### config.mk
export PLATFORM = asap7
export DESIGN_NAME = seg7_scan_reader
export DESIGN_NICKNAME = d
export VERILOG_FILES = /design/src/rtl/seg7_scan_reader.sv
export SDC_FILE = /design/constraint.sdc
export NUM_CORES = 1
export LEC_CHECK = 0
export ABC_AREA = 1
export BUFFER_PORTS_ARGS = -buffer_cell BUFx4_ASAP7_75t_R
export CAP_MARGIN = 10
export CORE_MARGIN = 1
export CORE_UTILIZATION = 45
export CORNER = BC
export DETAILED_ROUTE_END_ITERATION = 10
export GPL_TIMING_DRIVEN = 1
export PLACE_DENSITY = 0.76
export SLEW_MARGIN = 20
export SYNTH_ARGS = -nofsm -noshare
export SYNTH_HDL_FRONTEND = slang
export SYNTH_SLANG_ARGS = --single-unit
### constraint.sdc
# times in ps, capacitances in fF
create_clock -name clk -period 260 [get_ports clk]
set_clock_uncertainty 5 [all_clocks]
set_input_delay 39 -clock clk [delete_from_list [all_inputs] [get_ports clk]]
set_output_delay 39 -clock clk [all_outputs]
set_load 10 [all_outputs]
### src/rtl/seg7_scan_reader.sv
// seg7_scan_reader: recovers BCD digits from multiplexed active-low anode/cathode lines.
// Optional stale-digit timeout enabled by defining SEG7_SCAN_READER_STALE_TIMEOUT_EN.
module seg7_scan_reader #(
    parameter int DIGITS  = 4,
    parameter int SETTLE  = 4,
    parameter int MATCH   = 2,
    parameter int TIMEOUT = 65535
) (
    input  logic                  clk,
    input  logic                  rst,
    input  logic [DIGITS-1:0]     an_n,
    input  logic [6:0]            seg_n,
    output logic [4*DIGITS-1:0]   digits,
    output logic [DIGITS-1:0]     digit_valid,
    output logic [DIGITS-1:0]     blank,
    output logic [DIGITS-1:0]     err,
    output logic                  frame_done
);
    localparam int KW = DIGITS > 1 ? $clog2(DIGITS) : 1;
    localparam int SW = SETTLE > 1 ? $clog2(SETTLE) : 1;
    localparam int MW = $clog2(MATCH + 1);

    typedef enum logic [1:0] {S_IDLE, S_SETTLE, S_SAMPLE, S_HOLD} state_t;

    state_t state, state_n;
    logic [KW-1:0] k, k_n, an_k, cmt_k;
    logic [SW-1:0] cnt, cnt_n;
    logic [MW-1:0] mcnt, mcnt_n;
    logic [6:0] ref_seg, ref_n, cmt_pat;
    logic an_ok, commit, cmt, dec_ok, is_blank;
    logic [3:0] nz, dec_val;
    logic [DIGITS-1:0] mask, mask_set;

    always_comb begin
        nz = '0;
        an_k = '0;
        for (int i = 0; i < DIGITS; i++) begin
            if (!an_n[i]) begin
                nz = nz + 4'd1;
                an_k = KW'(i);
            end
        end
        an_ok = nz == 4'd1;
    end

    always_comb begin
        state_n = state;
        k_n = k;
        cnt_n = cnt;
        ref_n = ref_seg;
        mcnt_n = mcnt;
        commit = 1'b0;
        if (state == S_IDLE) begin
            if (an_ok) begin
                k_n = an_k;
                cnt_n = '0;
                state_n = S_SETTLE;
            end
        end else if (!an_ok) begin
            state_n = S_IDLE;
        end else if (an_k != k) begin
            k_n = an_k;
            cnt_n = '0;
            state_n = S_SETTLE;
        end else begin
            case (state)
                S_SETTLE: begin
                    if (cnt == SW'(SETTLE - 1)) begin
                        ref_n = seg_n;
                        mcnt_n = MW'(1);
                        commit = MATCH == 1;
                        state_n = MATCH == 1 ? S_HOLD : S_SAMPLE;
                    end else begin
                        cnt_n = cnt + 1'b1;
                    end
                end
                S_SAMPLE: begin
                    if (seg_n == ref_seg) begin
                        mcnt_n = mcnt + 1'b1;
                        commit = mcnt_n == MW'(MATCH);
                        state_n = commit ? S_HOLD : S_SAMPLE;
                    end else begin
                        ref_n = seg_n;
                        mcnt_n = MW'(1);
                    end
                end
                default: state_n = state;
            endcase
        end
    end

    always_ff @(posedge clk) begin
        if (rst) begin
            state <= S_IDLE;
            k <= '0;
            cnt <= '0;
            mcnt <= '0;
            ref_seg <= '0;
            cmt <= 1'b0;
            cmt_k <= '0;
            cmt_pat <= '0;
        end else begin
            state <= state_n;
            k <= k_n;
            cnt <= cnt_n;
            mcnt <= mcnt_n;
            ref_seg <= ref_n;
            cmt <= commit;
            cmt_k <= k;
            cmt_pat <= seg_n;
        end
    end

    always_comb begin
        dec_ok = 1'b1;
        dec_val = 4'd0;
        is_blank = cmt_pat == 7'b1111111;
        mask_set = mask | (DIGITS'(1) << cmt_k);
        case (cmt_pat)
            7'b1000000: dec_val = 4'd0;
            7'b1111001: dec_val = 4'd1;
            7'b0100100: dec_val = 4'd2;
            7'b0110000: dec_val = 4'd3;
            7'b0011001: dec_val = 4'd4;
            7'b0010010: dec_val = 4'd5;
            7'b0000010: dec_val = 4'd6;
            7'b1111000: dec_val = 4'd7;
            7'b0000000: dec_val = 4'd8;
            7'b0011000: dec_val = 4'd9;
            default:    dec_ok = 1'b0;
        endcase
    end

`ifdef SEG7_SCAN_READER_STALE_TIMEOUT_EN
    localparam int TW = $clog2(TIMEOUT + 1);
    logic [TW-1:0] age [DIGITS];
`endif

    // Stale clearing is evaluated before the commit so a same-edge commit wins.
    always_ff @(posedge clk) begin
        if (rst) begin
            digits <= '0;
            digit_valid <= '0;
            blank <= '0;
            err <= '0;
            mask <= '0;
            frame_done <= 1'b0;
`ifdef SEG7_SCAN_READER_STALE_TIMEOUT_EN
            for (int i = 0; i < DIGITS; i++) age[i] <= '0;
`endif
        end else begin
            frame_done <= 1'b0;
            for (int i = 0; i < DIGITS; i++) begin
`ifdef SEG7_SCAN_READER_STALE_TIMEOUT_EN
                if (cmt && cmt_k == KW'(i)) begin
                    age[i] <= '0;
                end else if (age[i] != TW'(TIMEOUT)) begin
                    age[i] <= age[i] + 1'b1;
                    if (age[i] == TW'(TIMEOUT - 1)) begin
                        digit_valid[i] <= 1'b0;
                        blank[i] <= 1'b0;
                        err[i] <= 1'b0;
                    end
                end
`endif
                if (cmt && cmt_k == KW'(i)) begin
                    if (dec_ok) digits[4*i +: 4] <= dec_val;
                    digit_valid[i] <= dec_ok;
                    blank[i] <= is_blank;
                    err[i] <= !dec_ok && !is_blank;
                end
            end
            if (cmt) begin
                mask <= &mask_set ? '0 : mask_set;
                frame_done <= &mask_set;
            end
        end
    end
endmodule

======== Word level (Yosys, flattened, before mapping) ========
Index checks and enable logic that the tools add are counted.
cells by class
  $add $sub $neg .......................... 5
  eq/ne operators ......................... 27
  shift-type cells ........................ 1
  multiplexer cells ....................... 34
  bitwise operators ....................... 7
  reductions and logical operators ........ 26
operator list
  kind                   count
  $mux W2                20
  $pmux W4 S9            1
  $eq A7 B7 Y1 const B   4
  $eq A7 B5 Y1 const B   3
  $mux W4                4
  $eq A7 B6 Y1 const B   2
  $mux W7                2
  $pmux W7 S2            1
  $add A4 B1 Y4 const B  3
  $eq A2 B2 Y1 const B   5
  $ne A5 B5 Y1 const B   2
  $reduce_and A2 Y1      5
  $reduce_or A10 Y1      1
  $pmux W2 S2            2
  $reduce_and A4 Y1      2
  $eq A7 B2 Y1 const B   1
  $eq A7 B7 Y1           1
  $logic_not A7 Y1       1
  $ne A2 B2 Y1 const B   3
  $not A1 Y1             6
  $reduce_and A6 Y1      1
  $reduce_or A6 Y1       1
  $logic_and A1 B1 Y1    5
  $ne A5 B1 Y1 const B   1
  other kinds (15)       23
storage, ports and cells
  register bits ........................... 58
  input bits .............................. 13
  logic and storage cells ................. 126

======== Logic depth before layout (Yosys ltp) ========
Gate-level depths: netlist of run 1.
  depth in word-level cells ............... 10
  depth in mapped cells ................... 10
  gate-level depth less buffers ........... 10

======== Worst setup path before layout of run 1 ========
OpenSTA, ideal clock, no wires.
  path kind ............................... register to register
  start ................................... register cmt_pat[2]
  end ..................................... register digits[12]
  data arrival time ....................... 188.5 ps
  data required time ...................... 239.6 ps
  path slack .............................. 51.1 ps
  stages on the path, launching flop included .. 10
  buffers on the path ..................... 0
  period minus slack after synthesis ...... 208.9 ps
  cell sequence ........................... DFFHQNx1 -> NAND2x1 -> NOR2x1 -> NAND2x1 -> NAND2x1 -> NOR2x2 -> INVx6 -> OAI21x1 -> NOR2x1 -> NOR2x2
between the ends
  cells in the longest elaborated chain, start to end .. 4
  elaborated cells between the ends (all ways) .. 14
  those cells by class .................... eq/ne: 9; mux: 2; reduce/logical: 3
RTL lines
  item                                        line  source
  start: declaration                          29    logic [6:0] ref_seg, ref_n, cmt_pat;
  start signal: assignment                    110   cmt_pat <= seg_n;
  $eq A7 B5 Y1, or another cell as far along  119   case (cmt_pat)
  $reduce_or A10 Y1 (no source line)          n/a
  $mux W1                                     119
  $reduce_and A2 Y1 (no source line)          n/a
  end signal: indexed assignment              167   if (dec_ok) digits[4*i +: 4] <= dec_val;
  end: declaration                            13    output logic [4*DIGITS-1:0] digits,
Several ways; a longest one is shown, not always the timed one.
A chain may end at the register's enable or synchronous reset.

======== Worst setup path in the final report of run 1 ========
  start ................................... register cmt_pat[2]
  end ..................................... register digits[7]
Same word-level chain as after synthesis.

==> metrics.md, run 1 <==
| Metric | Value |
|---|---|
| H-Tree Depth | 3 |
| Synth warn | 1 |
| Cell count after placement | 502 |
| Grt ovf | 0 |
| Mean post-synth cell area | 0.119 um^2 |
| WL/cell | roughly 1.4 um |
| Final instance area | 55.1 um^2 |
| Final worst-path cycle share | 84.1% |
| Ant diodes | 0 |
| Switching share of power | 24.5% |
| Crit path launch type | flop |
| PwrDens | between 10,000 and 15,000 nW/um^2 |
| DIE AREA | 151 um^2 |
| Max-cap violations | 0 |
| GRT Total Usage | 6.41% |
| Slew Limit Headroom | 69.8% |
| Placement Cell Area | 52.9 um^2 |
| Fin crit period | 219 ps |
| Vias | 2,911 |
| Total power | ~770 uW |
| Leading cell types in the layout, fill and taps excluded | 76 x INVx1, 64 x NAND2x1, 58 x DFFHQNx1 |
| VDD IR max | between 5 and 6 mV |
| Area grow syn2layout | 15.8% |
| Starting density of the core | 46.7% |
| Root Buffer | BUFx2 |
| Crit path buffers/inverters | 1 |
| Reg clk slew, reported paths | roughly 24 ps |
| Vias in the first global route | 2,939 |
| CTS Buf Count | 9 |
| # clock sinks | 58 |
| DRT iter0 DRCs | 25 |
| Critical-path cell list | NAND2x1 -> NOR2x1 -> NAND2x1 -> NAND2x1 -> NOR2x2 -> INVx6 -> OAI21x1 -> NAND2x1 -> AOI21x1 |
| Max Slew Vio Count | 0 |
| Kind of critical path | reg -> reg |
| Family with the most delay on the worst path | simple AND/OR/NAND/NOR gates |
| Setup violators final | 0 |
| Cells after Synth | 399 |
| Die Width | 12.3 um |
| Worst-skew pair later-pin latency | 46 ps |
| Clock Path Buffers | 2 |
| Max Fclk | about 4.6 GHz |
| Seq/Total Area, Yosys | 35.5% |
| Die height | roughly 12 um |
| Wire length on M4 | between 50 and 60 um |
| Fin util | a little over half |
| Gate power share | a little under an eighth |
| NetSw | between 150 and 200 uW |
| Synthesized cell area | 47.6 um^2 |
| Sum Neg Setup Slack | 0 ps |
| GP Congestion | 0.549 |
| CTS tree | built |
| Status | finished, final reports clean |
| Maximum fanout along the worst path | 8 |
| Worst Path Required | 286 ps |
| Drt via density | 5.62 |
| Clock power frac | 43.4% |
| Largest net degree at the start of global routing | 22 |
| Detailed Place HPWL | around 590 um |
| DRC Markers | 0 |
| CP arrival | 245 ps |
| Final ANT Viol Nets | 0 |
| Post-Syn Nets | between 400 and 500 |
| Critical-path top delay cell | DFFHQNx1 |
| Share of layout cells above drive strength 1 | 24.5% |
| Commonest non-fill, non-tap cell in the layout | INVx1 |
| Distinct cell type count after synthesis | 31 |
| Num ports | 42 |
| Global-route wire length before repair | 1260 um |
| Worst slew pin tran | 96.6 ps |
| Int Power | 579 uW |
| M3 Wirelength | between 300 and 400 um |
| Yosys reg bits | 58 |
| Placement Rows | 37 |
| Critical path endpoint category | flop |
| DRT Wirelength | 715 um |
| Power share of the sequential group | 45.3% |
| Post-CTS Setup Inserts | 0 |
| Resized Gates After CTS | 0 |
| Cts hold-fix bufs | 0 |
| Hold Path Class | in -> reg |
| Crit-path most repeated cell | NAND2x1 |
| Max incr delay on CP | 56 ps |
| Core area | a little over 100 um^2 |
| # nets final | 452 |
| Post-Layout Cell Count | 518 |
| Routed M2 length | 286 um |
| DRT Pass-1 Iters | 4 |
| RSZ-0062 raised after global routing | false |
| Hold Vio Cnt, Final | 0 |
| Lkg Pwr | ~35 nW |
| I/O Buffers | slightly above 40 |
routing by layer:
metal | track usage, % | vias up | part of all wire, %
M1 | - | 1293 | -
M7 | 0 | - | 0
M2 | 13.7 | 1502 | 40
M6 | 0 | 0 | 0
M4 | 2.77 | 21 | 7.7
M5 | 1.62 | 0 | 2.0
M3 | 13.2 | 95 | 50
cell usage after synthesis, drive strengths merged:
cell | instances | area, um^2
XOR2 | 10 | 1.62
NOR2 | 51 | 4.69
OA21 | 9 | 0.919
NAND2 | 69 | 6.33
BUF | 14 | 1.24
OR5 | 2 | 0.233
OR2 | 1 | 0.0875
AND3 | 13 | 1.14
AO21 | 6 | 0.539
INV | 80 | 3.63
AOI22 | 1 | 0.146
OAI21 | 20 | 2.33
AND2 | 15 | 1.31
AOI211 | 4 | 0.700
AOI21 | 36 | 4.20
DFFHQN | 58 | 16.9
NAND3 | 3 | 0.481
XNOR2 | 2 | 0.335
NOR3 | 4 | 0.642
OA211 | 1 | 0.117
final timing paths:
kind                                 start          to  slack [ps]  depth (start not counted)
worst max-delay path            cmt_pat[2]   digits[7]          41                          9
worst min-delay path              seg_n[2]  cmt_pat[2]           7                          2
worst max register to register  cmt_pat[2]   digits[7]          41                          9
worst min register to register      cnt[1]      cnt[1]          33                          1
worst reg2reg max path, stage delays in order, from the launching register on:
cell	delay [ps]
DFFHQNx1	56
NAND2x1	22
NOR2x1	18
NAND2x1	17
NAND2x1	12
NOR2x2	20
INVx6	12
OAI21x1	23
NAND2x1	12
AOI21x1	10
metrics by stage:
step | hold slack [ps] | setup slack (ps)
6_report | 6.64 | 41.2
5_1_grt | 2.52 | 31.2
4_1_cts | 5.17 | 41.4
3_5_place_dp | 32.8 | 41.3
3_3_place_gp | 31.3 | 45.4
2_1_floorplan | 30.2 | 51.1
cells by family (layout without fill, tap and decap cells):
| group | count (synthesis) | in the layout | share of synthesized area, % |
|---|---|---|---|
| compound gates | 77 | 77 | 18.8 |
| xor+xnor | 12 | 12 | 4.10 |
| buf+inv | 94 | 139 | 10.2 |
| flops | 58 | 58 | 35.5 |
| simple gates | 158 | 158 | 31.3 |
registers in the layout, indices dropped and copies added, names as in the netlist:
name         flops
cmt              1
digit_valid      4
digits          16
err              4
state            2
blank            4
mask             4
mcnt             2
ref_seg          7
k                2
cmt_k            2
frame_done       1
cmt_pat          7
cnt              2
power by group through the flow:
| stage | Clock [mW] | Combinational, mW | Sequential, mW |
|---|---|---|---|
| after CTS | 0.336 | 0.0872 | 0.348 |
| after global routing | 0.347 | 0.0910 | 0.349 |
| after global placement | 0 | 0.0862 | 0.361 |
| after floorplan | 0 | 0.0794 | 0.358 |
| after detailed placement | 0 | 0.0871 | 0.362 |
| final | 0.333 | 0.0866 | 0.348 |
final cells by class:
| type | count | area [um^2] |
|---|---|---|
| clock buffer | 15 | 2.10 |
| multi-input combinational | 247 | 25.8 |
| clock inverter | 1 | 0.0729 |
| tap | 74 | 2.16 |
| inverter | 80 | 3.63 |
| timing repair buffer | 43 | 4.42 |
| sequential | 58 | 16.9 |
| fill | 526 | 46.8 |
Power figures use the tool's default switching activity.
==> run 2: changes to the inputs <==
PLACE_DENSITY = 0.78   (was 0.76)
clock period = 200 ps   (was 260 ps; I/O delays follow)
==> run 2 against run 1 <==
  * The flow now finishes with violations (setup timing)
  * Sequential power increased by 30%
  * Final area increased by 6.5%
  * Core utilization rose by 3.5 points
  * Global-route usage up 0.39 points
  * Register-to-register slack worse by 42 ps
  * Worst setup slack worse by 42 ps
  * Clock power up 73%
  * Via count is 5.8% higher
  * Maximum frequency increased by 9.1%
  * Critical endpoint is now err[0]
  * Flip-flop and latch count did not move
  * Wire length rose by 9.0%
==> metrics.md, run 2 (synthesis results as in run 1) <==
| Metric | Value |
|---|---|
| Status | finished with violations |
| Violated checks | setup timing |
| Root Buffer | BUFx2 |
| Max Slew Vio Count | 0 (unchanged) |
| Worst r2r src | cmt_pat[2] |
| I/O Buffers | 41 (unchanged) |
| Leading cell types in the layout, fill and taps excluded | 72 x INVx1, 61 x NAND2x1, 52 x DFFHQNx1 |
| Layout fillers | 535 (+1.7%) |
| Final worst-path cycle share | 100% (+16 points) |
| Reg clk slew, reported paths | 26 ps (about the same) |
| Crit path launch type | flop |
| Clock Path Buffers | 2 (unchanged) |
| Global-route wire length before repair | 1330 um (+5.4%) |
| Crit path buffers/inverters | 0 (-1) |
| VDD IR max | 9.75 mV (+88%) |
| Lkg Pwr | 39.2 nW (+12%) |
| Power share of the sequential group | 38.9% (-6.4 points) |
| Detailed Place HPWL | 619 um (+4.6%) |
| Worst hold endpoint | cmt_pat[0] |
| Sum Neg Setup Slack | -0.463 ps (-0.463 ps) |
| Max-cap violations | 0 (unchanged) |
| PwrDens | 19,800 nW/um^2 (+42%) |
| GRT Total Usage | 6.80% (+0.39 points) |
| Kind of critical path | reg -> reg |
| H-Tree Depth | 3 (unchanged) |
| Gate power share | 11.4% (about the same) |
| Grt ovf | 0 (unchanged) |
| Setup slack after layout | -0.463 ps (-41.7 ps) |
| Slew Limit Headroom | 78.3% (+8.5 points) |
| Share of layout cells above drive strength 1 | 32.1% (+7.5 points) |
| Num ports | 42 (unchanged) |
| Flop-to-flop setup slack | -0.5 ps (-42 ps) |
| Family with the most delay on the worst path | simple AND/OR/NAND/NOR gates |
| Max Fclk | 4.99 GHz (+9.1%) |
| Placement Rows | 37 (unchanged) |
| CTS Buf Count | 9 (unchanged) |
| Vias | 3,079 (+5.8%) |
| DRC Markers | 0 (unchanged) |
| Worst-skew pair later-pin latency | 46 ps (about the same) |
| Vias in the first global route | 2,971 (+1.1%) |
| Critical path depth in cells | 7 (-2) |
| Starting density of the core | 46.7% (unchanged) |
| Critical-path top delay cell | DFFHQNx2 |
| Setup violators final | 1 (+1) |
| Commonest non-fill, non-tap cell in the layout | INVx1 |
| Critical-path cell list | NAND2x2 -> NOR2x2 -> NAND2x1 -> NAND2x2 -> NOR3x1 -> AOI21x1 -> AOI211x1 |
| Switching share of power | 23.1% (-1.4 points) |
| FF-to-FF End | err[0] |
| RSZ-0062 raised after global routing | true |
| Fin crit period | 200 ps (-18.3 ps) |
| # nets final | 479 (+6.0%) |
| Drt via density | 5.65 (+0.53%) |
| Hold Vio Cnt, Final | 0 (unchanged) |
| Final ANT Viol Nets | 0 (unchanged) |
| DIE AREA | 151 um^2 (unchanged) |
| Hold depth | 3 (+1) |
| Reg with most FFs | digits |
| CP arrival | 228 ps (-17 ps) |
| WHS | 9.24 ps (+2.60 ps) |
| Max reg flops | 16 (unchanged) |
| Int Power | 892 uW (+54%) |
| Hold Startpoint | seg_n[0] |
| GP Congestion | 0.530 (-3.4%) |
| WL/cell | 1.43 um (+3.6%) |
| Worst Path Required | 228 ps (-59 ps) |
| Core area | 102 um^2 (unchanged) |
| Die Width | 12.3 um (unchanged) |
| DRT Pass-1 Iters | 2 (-2) |
| Max incr delay on CP | 56 ps (about the same) |
| NetSw | 268 uW (+42%) |
| Area grow syn2layout | 23.3% |
| CTS tree | built |
| Crit-path most repeated cell | NAND2x2 |
| Ant diodes | 0 (unchanged) |
| Die height | 12.3 um (unchanged) |
| Hold Path Class | in -> reg |
| Largest net degree at the start of global routing | 22 (unchanged) |
| Worst reg-to-reg path cell count | 7 (-2) |
| Clock power frac | 49.6% (+6.2 points) |
| # clock sinks | 58 (unchanged) |
| Critical path endpoint category | flop |
| DRT Wirelength | 779 um (+9.0%) |
| Worst slew pin tran | 69.4 ps (-27.2 ps) |
| Biggest regs | digits (16), cmt_pat (7), ref_seg (7) |
| Maximum fanout along the worst path | 4 (-4) |
| DRT iter0 DRCs | 53 (+110%) |
[run 2: cell count changes in the layout (fill, tap and decap cells not counted)]
cell,change
BUFx12,-2
BUFx2,+6
BUFx24,+3
BUFx3,+18
BUFx6f,+2
DFFHQNx1,-6
DFFHQNx2,+6
INVx1,-4
INVx2,+4
NAND2x1,-3
NAND2x2,+3
NOR2x1,-2
NOR2x2,+2
[run 2: area by class of cell]
class	instances	area, um^2	area share, %
timing repair buffer	70	6.79	11.6
multi-input combinational	247	26.1	44.5
clock inverter	1	0.0729	0.124
inverter	80	3.69	6.28
clock buffer	15	2.87	4.89
tap	74	2.16	3.68
sequential	58	17.0	29.0
[run 2: power groups by stage]
stage	logic (mW)	registers, mW	clock network (mW)
detailed placement	0.126	0.469	0
floorplan	0.103	0.466	0
global route	0.139	0.453	0.594
CTS	0.129	0.451	0.580
finish	0.133	0.452	0.576
global placement	0.124	0.468	0
[run 2: worst max path at each step]
| stage | startpoint | to |
|---|---|---|
| finish | cmt_pat[2] | err[0] |
| global route | cmt_pat[5] | digits[12] |
| CTS | cmt_pat[1] | digits[11] |
| detailed placement | cmt_pat[6] | digits[12] |
| global placement | cmt_pat[1] | digits[12] |
| floorplan | cmt_pat[1] | digits[12] |
[run 2: worst reg2reg max path, stage delays in order (launching register included)]
cell	delay, ps
DFFHQNx2	56
NAND2x2	18
NOR2x2	14
NAND2x1	18
NAND2x2	12
NOR3x1	24
AOI21x1	26
AOI211x1	15
[run 2: repair_timing]
action                                  in CTS  in global routing
setup buffers                                0                  1
endpoints found under the hold margin        7                  0
hold buffers                                 7                  0
endpoints found under the setup margin      18                 23
pin swaps                                    6                 32
resized for setup                            3                 11
[run 2: per-layer routing]
layer,routed length [um],vias to the layer above,global-route usage [%]
M4,56,22,2.58
M6,0,0,0
M5,13,0,1.65
M1,-,1346,-
M3,397,110,13.9
M2,311,1601,15.0
M7,0,-,0
[run 2: per-stage QoR]
stage	area [um^2]	utilization, %	setup slack, ps	power (mW)	cells
after CTS	58.1	57.0	-0.430	1.16	544
after detailed placement	54.6	53.6	-4.80	0.594	521
after floorplan	47.6	-	-0.215	0.569	399
after global routing	58.7	57.6	-6.29	1.19	545
final	58.7	57.6	-0.463	1.16	545
after global placement	54.6	53.6	-2.16	0.593	521
==> run 3: changes to the inputs <==
ABC_AREA = default   (was 1)
PLACE_DENSITY = 0.79   (was 0.78)
==> run 3 against run 2 <==
  * Worst hold slack got worse by 6.9 ps
  * Cell count fell by 9.4%
  * Global-route usage rose by 0.18 points
  * Flip-flop and latch count did not move
  * Synthesized area fell by 12%
  * The flow still finishes with violations (setup timing)
  * Via count rose by 1.9%
  * Combinational power fell by 11%
  * Count of clock-buffer cells in the layout rose by 1
  * Sequential power fell by 0.9%
==> metrics.md, run 3 <==
| Metric | Value |
|---|---|
| Max incr delay on CP | 53 ps (-3 ps) |
| Drt via density | 6.35 (+12%) |
| Leading cell types in the layout, fill and taps excluded | 53 x DFFHQNx1, 49 x INVx1, 41 x BUFx4 |
| Share of layout cells above drive strength 1 | 41.3% (+9.2 points) |
| Worst reg-to-reg path cell count | 7 (unchanged) |
| Reg clk slew, reported paths | 21 ps (-5 ps) |
| Post-synth top cells | 58 x DFFHQNx1, 50 x INVx1, 24 x AND3x1, 24 x NAND2x1, 21 x OA21x2 |
| Worst slew pin tran | 52.3 ps (-17.1 ps) |
| Hold Startpoint | rst |
| Vias | 3,137 (+1.9%) |
| M2 Usage GRT | 14.7% (-0.27 points) |
| Slew Limit Headroom | 83.7% (+5.3 points) |
| Gr busiest metal | M2 |
| Final ANT Viol Nets | 0 (unchanged) |
| Core area | 90.8 um^2 (-11%) |
| Fin crit period | 205 ps (+4.15 ps) |
| Detailed Place HPWL | 586 um (-5.3%) |
| FF-to-FF End | digits[0] |
| Clock Path Buffers | 2 (unchanged) |
| Die Width | 11.7 um (-5.1%) |
| DRT Wirelength | 771 um (-1.0%) |
| Critical path endpoint category | flop |
| # clock sinks | 58 (unchanged) |
| H-Tree Depth | 3 (unchanged) |
| Root Buffer | BUFx2 |
| Num ports | 42 (unchanged) |
| Violated checks | setup timing |
| Yosys reg bits | 58 (unchanged) |
| DIE AREA | 136 um^2 (-9.9%) |
| Post-synth top area share | 40.3% (+4.7 points) |
| Crit path buffers/inverters | 1 (+1) |
| Distinct cell type count after synthesis | 33 (+6.5%) |
| GRT Total Usage | 6.98% (+0.18 points) |
| Post-Layout Cell Count | 494 (-9.4%) |
| Vias in the first global route | 2,903 (-2.3%) |
| M4 Use GR | 3.07% (+0.50 points) |
| Worst-skew pair later-pin latency | 46 ps (about the same) |
| Hold depth | 2 (-1) |
| Crit path launch type | flop |
| Worst hold endpoint | digit_valid[3] |
| VDD IR max | 7.28 mV (-25%) |
| FFs w/ async S/R, synth | 0% (unchanged) |
| Cell taking the most area after synthesis | DFFHQNx1 |
| Final worst-path cycle share | 102% (+2.1 points) |
| Hold Path Class | in -> reg |
| Fin util | 59.0% (+1.4 points) |
| Max Slew Vio Count | 0 (unchanged) |
| Seq/Total Area, Yosys | 40.3% (+4.7 points) |
| Ant diodes | 0 (unchanged) |
| Synth top area cells | DFFHQNx1 40%, INVx1 5.2%, OA21x2 5.1% |
| Area grow syn2layout | 27.5% |
| RSZ-0062 raised after global routing | true |
| # nets final | 432 (-9.8%) |
| FF+latch area | 17.0 um^2 (about the same) |
| WL/cell | 1.56 um (+9.2%) |
| Hold Vio Cnt, Final | 0 (unchanged) |
| Critical-path cell list | OR3x1 -> OR3x1 -> AND3x2 -> AND3x4 -> BUFx6f -> OAI22x1 -> OA21x2 |
| CTS tree | built |
| I/O Buffers | 41 (unchanged) |
| Area of the multi-input gates | 21.4 um^2 (-18%) |
| DRT iter0 DRCs | 62 (+17%) |
| CTS Buf Count | 9 (unchanged) |
| Placement Rows | 35 (-5.4%) |
| DRC Markers | 0 (unchanged) |
| Cells after Synth | 333 (-17%) |
| Critical-path top delay cell | DFFHQNx2 |
| Global-route wire length before repair | 1250 um (-6.0%) |
| Setup violators final | 15 (+14) |
| Commonest non-fill, non-tap cell in the layout | DFFHQNx1 |
| Starting density of the core | 46.2% (-0.45 points) |
| CP arrival | 236 ps (+7 ps) |
| DRT Pass-1 Iters | 4 (+2) |
| Post-Syn Nets | 346 (-16%) |
| Crit-path most repeated cell | OR3x1 |
| Synth warn | 1 (unchanged) |
| Total power | 915 uW (-21%) |
| Largest net degree at the start of global routing | 20 (-9.1%) |
| Flop-to-flop setup slack | -5 ps (-4 ps) |
| Die height | 11.7 um (-5.1%) |
| Worst r2r src | cmt_pat[4] |
| Lkg Pwr | 38.0 nW (-3.0%) |
| Max Fclk | 4.89 GHz (-2.0%) |
| Synthesized cell area | 42.0 um^2 (-12%) |
| Mean post-synth cell area | 0.126 um^2 (+5.7%) |
| Setup slack after layout | -4.61 ps (-4.15 ps) |
| Critical path depth in cells | 7 (unchanged) |
| Family with the most delay on the worst path | simple AND/OR/NAND/NOR gates |
| M3 Usage GRT | 14.5% (+0.55 points) |
| Top-count cell post-synth | DFFHQNx1 |
| Biggest regs | digits (16), cmt_pat (7), ref_seg (7) |
| Max-cap violations | 0 (unchanged) |
| Top FF cell, synth | DFFHQNx1 |
| Cell count after placement | 462 (-11%) |
| Grt ovf | 0 (unchanged) |
| Layout fillers | 504 (-5.8%) |
| Kind of critical path | reg -> reg |
| Max reg flops | 16 (unchanged) |
| Worst Path Required | 231 ps (+3 ps) |
| Reg with most FFs | digits |
| PwrDens | 17,100 nW/um^2 (-14%) |
| Maximum fanout along the worst path | 8 (+4) |
| GP Congestion | 0.573 (+8.1%) |
| Status | finished with violations |
run 3: cell count changes in the layout (fill, tap and decap cells not counted), moves of 15 or more:
| cell | change |
|---|---|
| BUFx3 | +21 |
| AOI21x1 | -26 |
| NOR2x1 | -29 |
| OR3x1 | +15 |
| NAND2x1 | -39 |
| OAI21x1 | -17 |
| INVx1 | -23 |
run 3: how the worst max path moves through the flow:
stage	from	to	slack [ps]
floorplan	cmt_pat[4]	digits[13]	-6
global placement	cmt_pat[0]	digits[4]	-5
detailed placement	cmt_pat[0]	digits[4]	-9
CTS	cmt_pat[4]	digits[8]	-2
global route	cmt_pat[6]	digits[0]	-8
finish	cmt_pat[4]	digits[0]	-5
run 3: where the power goes:
part	switching (mW)	internal, mW	total, mW
combinational	0.0570	0.0618	0.119
clock	0.158	0.191	0.349
sequential	0.00716	0.440	0.448
run 3: per-layer routing:
metal | wire length (um) | share of wire, %
M2 | 300 | 39
M4 | 67 | 8.7
M6 | 0 | 0
M5 | 15 | 1.9
M3 | 387 | 50
M7 | 0 | 0
run 3: logic make-up after synthesis:
logic type / count (synthesis) / synth area share [%]
compound gates: 77 / 20.8
flops: 58 / 40.3
buf+inv: 70 / 9.51
simple gates: 121 / 26.7
xor+xnor: 7 / 2.74
run 3: through the flow:
step           area (um^2)  hold WS (ps)  setup TNS (ps)  setup slack (ps)
4_1_cts               52.5         0.594           -14.1             -2.44
3_5_place_dp          49.9          31.5            -136             -9.34
3_3_place_gp          49.9          31.0           -59.5             -4.51
2_1_floorplan         42.0          28.6           -20.7             -6.07
6_report              53.6          2.30           -42.8             -4.61
5_1_grt               53.6         0.812            -105             -7.80
run 3: cell type report:
class                      instances  share of cell area [%]
multi-input combinational        205                    40.0
sequential                        58                    31.7
timing repair buffer              95                    17.2
inverter                          50                    4.11
tap                               70                    3.81
clock buffer                      16                    3.16
run 3: repair_timing:
item,CTS,global route
hold endpoints to repair,6,1
pin swaps,4,9
hold buffers,6,1
setup buffers,3,6
endpoints found under the setup margin,22,23
gates resized for setup,6,11
gates cloned,0,0
run 3: worst reg2reg max path: cells and delay by family, from the launching register on:
family                 cells  stage delay [ps]
and+or+nand+nor            4               92
DFF                        1               53
AOI/OAI and AO/OA          2               27
buffers and inverters      1               19
